$ cat src/rtl/fetch_stage.sv
// Instruction-fetch stage and IF/ID pipeline register for the P5 MIPS core.
// Optional annul support is enabled by defining FETCH_FLUSH_EN (adds the flush input).
module fetch_stage #(
  parameter logic [31:0] RESET_PC = 32'h0000_3000,
  parameter logic [31:0] NOP_WORD = 32'h0000_0000
) (
`ifdef FETCH_FLUSH_EN
  input  logic        flush,
`endif
  input  logic        clk,
  input  logic        reset,
  input  logic        stall,
  input  logic        br_taken,
  input  logic        j_en,
  input  logic        jr_en,
  input  logic [15:0] imm16,
  input  logic [25:0] index26,
  input  logic [31:0] rs_val,
  output logic [31:0] im_addr,
  input  logic [31:0] im_rdata,
  output logic [31:0] id_instr,
  output logic [31:0] id_pc,
  output logic [31:0] id_pc8,
  output logic [31:0] fetch_count
);

  logic [31:0] pc;
  logic [31:0] next_pc;
  logic [31:0] id_pc4;
  logic [31:0] br_offset;
  logic        annul;

  assign im_addr   = pc;
  assign id_pc4    = id_pc + 32'd4;
  assign id_pc8    = id_pc + 32'd8;
  assign br_offset = {{14{imm16[15]}}, imm16, 2'b00};

`ifdef FETCH_FLUSH_EN
  assign annul = flush;
`else
  assign annul = 1'b0;
`endif

  // Redirects come from the instruction in ID, so targets are relative to id_pc.
  always_comb begin
    next_pc = pc + 32'd4;
    if (jr_en)
      next_pc = {rs_val[31:2], 2'b00};
    else if (j_en)
      next_pc = {id_pc4[31:28], index26, 2'b00};
    else if (br_taken)
      next_pc = id_pc4 + br_offset;
  end

  always_ff @(posedge clk or posedge reset) begin
    if (reset) begin
      pc          <= RESET_PC;
      id_instr    <= NOP_WORD;
      id_pc       <= 32'd0;
      fetch_count <= 32'd0;
    end else if (!stall) begin
      pc    <= next_pc;
      id_pc <= pc;
      if (annul) begin
        id_instr <= NOP_WORD;
      end else begin
        id_instr    <= im_rdata;
        fetch_count <= fetch_count + 32'd1;
      end
    end
  end

endmodule

$ cat config.mk
export PLATFORM = asap7
export DESIGN_NAME = fetch_stage
export DESIGN_NICKNAME = d
export VERILOG_FILES = /design/src/rtl/fetch_stage.sv
export SDC_FILE = /design/constraint.sdc
export NUM_CORES = 1
export LEC_CHECK = 0
export BUFFER_PORTS_ARGS = -buffer_cell BUFx2_ASAP7_75t_R
export CELL_PAD_IN_SITES_DETAIL_PLACEMENT = 0
export CELL_PAD_IN_SITES_GLOBAL_PLACEMENT = 2
export CORE_MARGIN = 1.5
export CORE_UTILIZATION = 38
export CORNER = WC
export CTS_CLUSTER_DIAMETER = 15
export DETAILED_ROUTE_END_ITERATION = 8
export PLACE_DENSITY = 0.87
export SETUP_SLACK_MARGIN = 20.0
export SYNTH_ARGS = -nofsm -noshare
export SYNTH_HDL_FRONTEND = slang
export SYNTH_SLANG_ARGS = --single-unit
$ cat constraint.sdc
# times in ps, capacitances in fF
create_clock -name clk -period 2180 [get_ports clk]
set_input_delay 0 -clock clk [delete_from_list [all_inputs] [get_ports clk]]
set_output_delay 0 -clock clk [all_outputs]
set_load 1 [all_outputs]
==> metrics.txt, run 1 <==
Main synth FF type DFFASRHQNx1; CP Launch Type register; Max clock buf depth 2; routed wl M4 386 microns; Setup TNS 0 ps; routed vias/inst 6.942; n_diodes 0; cell taking the most area after synthesis DFFASRHQNx1; CP Capture Type register; required time worst endpoint 2297 ps; number of distinct library cells after synthesis 40; most frequent cells in the layout BUFx2 (558), INVx1 (151), DFFASRHQNx1 (128), TIEHIx1 (128), AO21x1 (111); Clock transition at path regs 25 ps; H-Tree Depth 4; Clock Sinks 128; number of global-route vias before repair 12980; Root Buffer BUFx4; Via Count 13930; Final Hold Fails 0; arrival time worst endpoint 1144 ps; register area share after synthesis 0.3101; Rel. slew slack 0.2633; Pwr per Cell Area 1085 nW/um^2; CP Max Fanout 15; status complete, no violations; routability cong. 0.5648; most common cell after layout, fill and taps aside BUFx2; FMAX 973.9 MHz; I/O pin count 272; WS Path Type register to register; synth top area cells DFFASRHQNx1 (31%), XNOR2x2 (10%), AO21x1 (6.2%); Max Slew Vio Count 0; share of layout cells above drive strength 1 0.5161; Ys Warns 1; top-area cell type share of the netlist area 0.3101; number of detailed-route iterations in the first pass 4; Post CTS Setup Buffer Count 0; worst skew pair latency 127 ps; die height 23.29 microns; first-pass GRT wire length 6972 microns; endpoints failing setup 0; Mapped Avg Cell Area 0.1280 sq um; drt wl/cell 2.324 microns; die area 542.5 sq um; clock skew 8.677 ps; M2 WL 1678 microns; min cycle time layout 1027 ps; Post-DRT Antenna Nets 0; TritonCTS clock tree done; GRT Total Usage 0.1016; PortBufs 269; routed wl M3 2333 microns; Iter 0 DRT Violations 313; Core Area 404.6 sq um; worst IR drop on VDD 501.2 uV; Die W 23.29 microns; area growth from synthesis to final layout 32.98%; Remaining Overflow, GRT 0; CTS Hold Bufs 283; top routing layer used M5; Mapped Cells 1222; Mapped Area 156.5 sq um; Max Cap Violations 0; type of the worst min-delay path input port to register; #FFs+latches synth 128; pin count of the biggest net entering global routing 72; residual DRC count 0; final critical-path share of the clock period 0.4710; number of cell rows 74; post-DP HPWL 3417 microns; final net count 1959; final wirelength 4661 microns; Synth async-reset ratio 1.000; Num CTS Buffers 17; Starting Density 0.3867; RSZ-0062 raised after global routing no; Worst Tran Pin Value 235.8 ps; Pleak 2013 nW; power consumption 0.2257 mW
## worst max-delay path: stages, from the launching register on
cell	delay, ps
DFFASRHQNx1	169
OR5x1	154
OR4x1	140
OR3x1	103
OR3x1	92
AO22x1	56
OA21x2	41
OR2x2	38
OAI22x1	36
XNOR2x2	66
AO221x1	45
AO21x1	33
BUFx2	28
## sequential cells by signal, summed over array words and instances (netlist names)
register / count
fetch_count: 32
id_instr: 32
im_addr: 32
id_pc: 32
## through the flow
step	area (sq um)	setup WS [ps]	utilization	instances	hold slack (ps)
floorplan	162.0	1360	-	1349	9.871
global placement	180.4	1190	0.4460	1687	34.71
detailed placement	180.4	1182	0.4460	1687	35.06
CTS	207.8	1154	0.5135	2002	0.07512
global route	208.1	1119	0.5142	2006	1.207
finish	208.1	1153	0.5142	2006	5.835
## cells in the mapped netlist, types with 3 or more instances
cell type    number
INVx1           155
DFFASRHQNx1     128
AO21x1          111
XNOR2x2         101
AND2x2           87
BUFx2            85
OA21x2           72
OR3x1            69
NAND2x1          58
OAI21x1          55
OR2x2            31
AND3x1           30
OA211x2          30
NOR2x1           28
OR4x1            27
NOR3x1           15
AOI21x1          14
XOR2x2           14
AND4x1           12
AO221x1          12
AO22x1           12
MAJx2            10
OR5x1            10
OAI22x1           9
AOI211x1          7
AOI22x1           6
NAND3x1           6
OA22x2            5
AO32x1            4
OA31x2            3
## per-layer routing
| metal | vias up | GRT usage |
|---|---|---|
| M1 | 5261 | - |
| M2 | 7741 | 0.2125 |
| M3 | 746 | 0.2142 |
| M4 | 177 | 0.03020 |
| M5 | 0 | 0.03733 |
| M6 | 0 | 0 |
| M7 | - | 0 |
## cell families (layout without fill, tap and decap cells)
kind of cell / Yosys count / in the layout / synth area share
DFF: 128 / 128 / 0.3101
and+or+nand+nor: 374 / 374 / 0.2246
buffers and inverters: 240 / 749 / 0.08294
xor gates and xnor gates: 117 / 117 / 0.1201
other: 1 / 128 / 0.0002796
adders and majority gates: 12 / 12 / 0.01100
AOI/OAI and AO/OA: 350 / 350 / 0.2510
## final timing paths
| path | end | start | slack, ps | cells after the start |
|---|---|---|---|---|
| setup / recovery | im_addr[27] | id_pc[3] | 1153 | 12 |
| hold / removal | im_addr[17] | index26[15] | 6 | 5 |
| setup reg to reg | im_addr[27] | id_pc[3] | 1153 | 12 |
| hold reg to reg | im_addr[0] | im_addr[0] | 84 | 1 |
| max in group asynchronous | im_addr[12] | reset | 2006 | 7 |
| min in group asynchronous | fetch_count[23] | reset | 29 | 7 |
## power by group
group / switching [mW] / internal (mW)
logic: 0.0440 / 0.0546
registers: 0.0113 / 0.0555
clock network: 0.0288 / 0.0295
## cell type report
cell class	count	area (sq um)
Timing Repair Buffer	562	41.23
Tie cell	128	5.599
Clock buffer	17	3.368
Clock inverter	15	3.222
Multi-Input combinational cell	853	94.92
Sequential cell	128	48.52
Fill cell	2257	196.5
Tap cell	148	4.316
Inverter	155	6.882
No activity file was read; power rests on OpenSTA's default activity.
==> inputs of run 2 (changes only) <==
- CORE_UTILIZATION: 38 -> 36
- PLACE_DENSITY: 0.87 -> 0.84
- clock period: 2180 -> 1030 ps (I/O delays scaled with it)
==> metrics.txt, run 2 (synthesis gave the netlist of run 1 again) <==
routed wl M3 2316 microns; Final Hold Fails 0; worst IR drop on VDD 1074 uV; I/O pin count 272; Crit Reg-Reg Endpoint im_addr[16]; FF-to-FF path depth 15; M2 WL 1724 microns; routability cong. 0.5743; Starting Density 0.3667; share of layout cells above drive strength 1 0.5239; area growth from synthesis to final layout 33.38%; number of detailed-route iterations in the first pass 7; worst skew pair latency 134 ps; Cell Area, Placed 181.4 sq um; Iter 0 DRT Violations 284; CP Max Fanout 10; Slowest cell on crit path DFFASRHQNx1; Post-DRT Antenna Nets 0; Pwr per Cell Area 2282 nW/um^2; FMAX 1029 MHz; multi-input combinational cell area 94.93 sq um; Reg2Reg Setup Slack 114 ps; Remaining Overflow, GRT 0; CP Launch Type register; routed wl M4 433 microns; GRT Total Usage 0.09929; max incr delay on CP 130 ps; min cycle time layout 971.8 ps; CP Capture Type output pin; number of global-route vias before repair 13120; Worst Tran Pin Value 241.6 ps; n_diodes 0; FF-to-FF Start id_pc[3]; die area 568.7 sq um; final wirelength 4740 microns; endpoints failing setup 0; required time worst endpoint 1030 ps; buffers and inverters on the worst path 2; type of the worst min-delay path input port to register; most frequent cells in the layout BUFx2 (588), INVx1 (151), DFFASRHQNx1 (128), TIEHIx1 (128), AO21x1 (111); Pleak 2042 nW; Via Count 13930; post-DP HPWL 3475 microns; final net count 1988; WHS Endpoint im_addr[13]; WS Path Type register to output pin; RSZ-0062 raised after global routing no; H-Tree Depth 4; Max clock buf depth 2; hold path start index26[11]; pin count of the biggest net entering global routing 71; first-pass GRT wire length 7059 microns; die height 23.85 microns; most common cell after layout, fill and taps aside BUFx2; sequence of cells on the critical path BUFx2, OR5x2, OR3x1, OR3x1, OR4x1, OR2x2, OR3x1, OR2x2, OR3x1, XNOR2x2, BUFx2; final critical-path share of the clock period 0.9435; Max Slew Vio Count 0; arrival time worst endpoint 972 ps; most used cell, CP OR3x1; number of cell rows 76; Max Cap Violations 0; Num CTS Buffers 17; drt wl/cell 2.326 microns; CP delay by family, top simple AND/OR/NAND/NOR gates; WHS Path Cells 5; residual DRC count 0; Rel. slew slack 0.2451; fillcell total 2312; PortBufs 269; TritonCTS clock tree done; routed vias/inst 6.835; sequential standard cell area 48.52 sq um; Clock transition at path regs 23 ps; design area 208.7 sq um; Clock Sinks 128; Root Buffer BUFx4; Die W 23.85 microns; status complete, no violations; clock skew 9.705 ps; Setup TNS 0 ps; Core Area 426.6 sq um
[run 2: changes by cell type in the layout (fill, tap and decap cells not counted), sizes merged]
cell,change
INV,+2
BUF,+33
CKINVDC,-7
[run 2: worst max path at each step]
stage | start | endpoint | cells past startpoint
final | id_pc[3] | id_pc8[31] | 11
after global placement | id_pc[3] | im_addr[27] | 12
after CTS | id_pc[3] | id_pc8[31] | 11
after floorplan | im_addr[5] | im_addr[31] | 11
after detailed placement | id_pc[3] | im_addr[27] | 12
after global routing | id_pc[3] | id_pc8[31] | 11
[run 2: metal layers]
layer,GRT usage,vias up,part of all wire
M1,-,5319,-
M2,0.2091,7628,0.36
M3,0.2045,802,0.49
M4,0.03206,176,0.091
M5,0.03921,2,0.056
M6,0,2,0
M7,0,-,0
[run 2: area by class of cell]
type / instances / area share
clock buffers: 21 / 0.01928
flip-flops and latches: 128 / 0.2325
repair buffers: 591 / 0.2077
tie cells: 128 / 0.02683
clock inverters: 10 / 0.004541
multi-input cells: 853 / 0.4549
well taps: 152 / 0.02124
inverters: 155 / 0.03298
[run 2: stage by stage]
step,hold slack [ps],worst slack (ps),util,std cells,total power [mW]
after global routing,0.2657,23.15,0.4892,2038,0.4955
after detailed placement,35.19,156.8,0.4251,1702,0.3383
after floorplan,9.871,210.1,-,1349,0.2894
final,6.570,58.20,0.4892,2038,0.4761
after global placement,34.78,158.3,0.4251,1702,0.3373
after CTS,1.061,39.43,0.4888,2036,0.4788
[run 2: power breakdown]
group | internal, mW | switching (mW)
clock | 0.0677 | 0.0528
combinational | 0.117 | 0.0978
sequential | 0.117 | 0.0207
total | 0.303 | 0.171
[run 2: worst reg2reg max path, delay by kind of cell, from the launching register on]
kind	cells	stage delay [ps]
xor gates and xnor gates	3	185
AOI/OAI and AO/OA	4	141
DFF	1	130
buffers and inverters	4	167
and+or+nand+nor	4	259
[run 2: repair_timing]
action | 4_1_cts | 5_1_grt
setup endpoints to repair | 0 | 2
endpoints found under the hold margin | 142 | 2
setup buffers | 0 | 0
hold buffers | 303 | 2
==> inputs of run 3 (changes only) <==
- CAP_MARGIN: not set -> 15
- RECOVER_POWER: not set -> 50
==> metrics.txt, run 3 (synthesis gave the netlist of run 1 again) <==
status finished, violations left; failing checks max-slew violations; buffers and inverters on the worst path 2; type of the worst min-delay path input port to register; routability cong. 0.5743; required time worst endpoint 1030 ps; endpoints failing setup 0; FMAX 1028 MHz; fillcell total 2312; first-pass GRT wire length 7059 microns; drt wl/cell 2.331 microns; Pwr per Cell Area 2286 nW/um^2; CP Launch Type register; residual DRC count 0; TritonCTS clock tree done; FF-to-FF path depth 12; gr busiest metal M2; clock skew 9.475 ps; Core Area 426.6 sq um; Pleak 2034 nW; pin count of the biggest net entering global routing 71; number of cell rows 76; worst IR drop on VDD 1078 uV; WP depth 11; number of global-route vias before repair 13120; worst skew pair latency 134 ps; final net count 1988; most used cell, CP OR3x1; CP delay by family, top simple AND/OR/NAND/NOR gates; WHS Path Cells 5; Post-Place Worst Slack 156.8 ps; PortBufs 269; M2 global-route usage 0.2091; most frequent cells in the layout BUFx2 (592), INVx1 (153), DFFASRHQNx1 (128), TIEHIx1 (128), AO21x1 (111); Layout Cells excl Fill 2038; most common cell after layout, fill and taps aside BUFx2; Num CTS Buffers 17; sequence of cells on the critical path BUFx2, OR5x2, OR3x1, OR3x1, OR4x1, OR2x2, OR3x1, OR2x2, OR3x1, XNOR2x2, BUFx2; min cycle time layout 972.3 ps; M3 usage 0.2045; share of layout cells above drive strength 1 0.5228; Max Cap Violations 0; final wirelength 4751 microns; Die W 23.85 microns; Via Count 13990; post-DP HPWL 3475 microns; die height 23.85 microns; Slowest cell on crit path DFFASRHQNx1; I/O pin count 272; number of detailed-route iterations in the first pass 4; arrival time worst endpoint 972 ps; Remaining Overflow, GRT 0; Worst Tran Pin Value 473.9 ps; area growth from synthesis to final layout 33.17%; CP Max Fanout 10; Iter 0 DRT Violations 262; post-route setup slack 57.65 ps; Final Hold Fails 0; Rel. slew slack -0.4810; Root Buffer BUFx4; Setup TNS 0 ps; Max clock buf depth 2; CP Capture Type output pin; M4 Usage GRT 0.03206; GRT Total Usage 0.09929; worst hold margin 8.184 ps; n_diodes 0; Clock Sinks 128; Max Slew Vio Count 234; max incr delay on CP 130 ps; routed vias/inst 6.867; die area 568.7 sq um; final critical-path share of the clock period 0.9440; Starting Density 0.3667; RSZ-0062 raised after global routing no; Clock transition at path regs 23 ps; H-Tree Depth 4; WS Path Type register to output pin; Placed Cells 1702; Post-DRT Antenna Nets 0
[run 3: cell count changes in the layout (fill, tap and decap cells not counted)]
| cell | previous run | this run |
|---|---|---|
| BUFx8 | 2 | 1 |
| BUFx5 | 2 | 0 |
| INVx3 | 2 | 1 |
| INVx4 | 5 | 4 |
| INVx1 | 151 | 153 |
| BUFx6f | 1 | 0 |
| BUFx2 | 588 | 592 |
[run 3: cell type report]
cell class,instances,area (sq um),area share
tie,128,5.599,0.02687
timing repair buffer,591,43.08,0.2068
inverter,155,6.809,0.03268
clock inverter,10,0.9477,0.004549
multi-input combinational,853,94.93,0.4556
sequential,128,48.52,0.2329
clock buffer,21,4.024,0.01931
tap,152,4.432,0.02127
[run 3: path summary, 6_finish.rpt]
check | start | end | slack (ps)
setup reg to reg | im_addr[5] | im_addr[31] | 113
setup / recovery | id_pc[3] | id_pc8[31] | 58
hold reg to reg | im_addr[1] | im_addr[1] | 84
hold / removal | index26[11] | im_addr[13] | 8
min in group asynchronous | reset | fetch_count[14] | 115
max in group asynchronous | reset | im_addr[12] | 715
[run 3: per-layer routing]
layer,vias to the layer above,routed length [microns],part of all wire
M3,785,2320,0.49
M2,7704,1739,0.37
M7,-,0,0
M5,2,271,0.057
M4,182,419,0.088
M1,5319,-,-
M6,2,0,0
[run 3: metrics by stage]
step,power [mW],utilization,area [sq um]
2_1_floorplan,0.2894,-,162.0
3_3_place_gp,0.3373,0.4251,181.4
3_5_place_dp,0.3383,0.4251,181.4
4_1_cts,0.4788,0.4888,208.5
5_1_grt,0.4958,0.4884,208.3
6_report,0.4762,0.4884,208.3
[run 3: repair_timing]
item                       in CTS  in global routing
hold buffers                  303                  2
hold endpoints to repair      142                  2
setup endpoints to repair       0                  2
setup buffers                   0                  0
[run 3: worst register-to-register path, delay by kind of cell, from the launching register on]
kind | cells | stage delay [ps]
xor gates and xnor gates | 1 | 34
AOI/OAI and AO/OA | 2 | 90
buffers and inverters | 1 | 30
DFF | 1 | 121
and+or+nand+nor | 8 | 632
[run 3: power breakdown]
part,internal [mW],switching (mW),total [mW]
clock,0.0677,0.0528,0.121
sequential,0.118,0.0207,0.139
combinational,0.118,0.0977,0.217
total,0.303,0.171,0.476
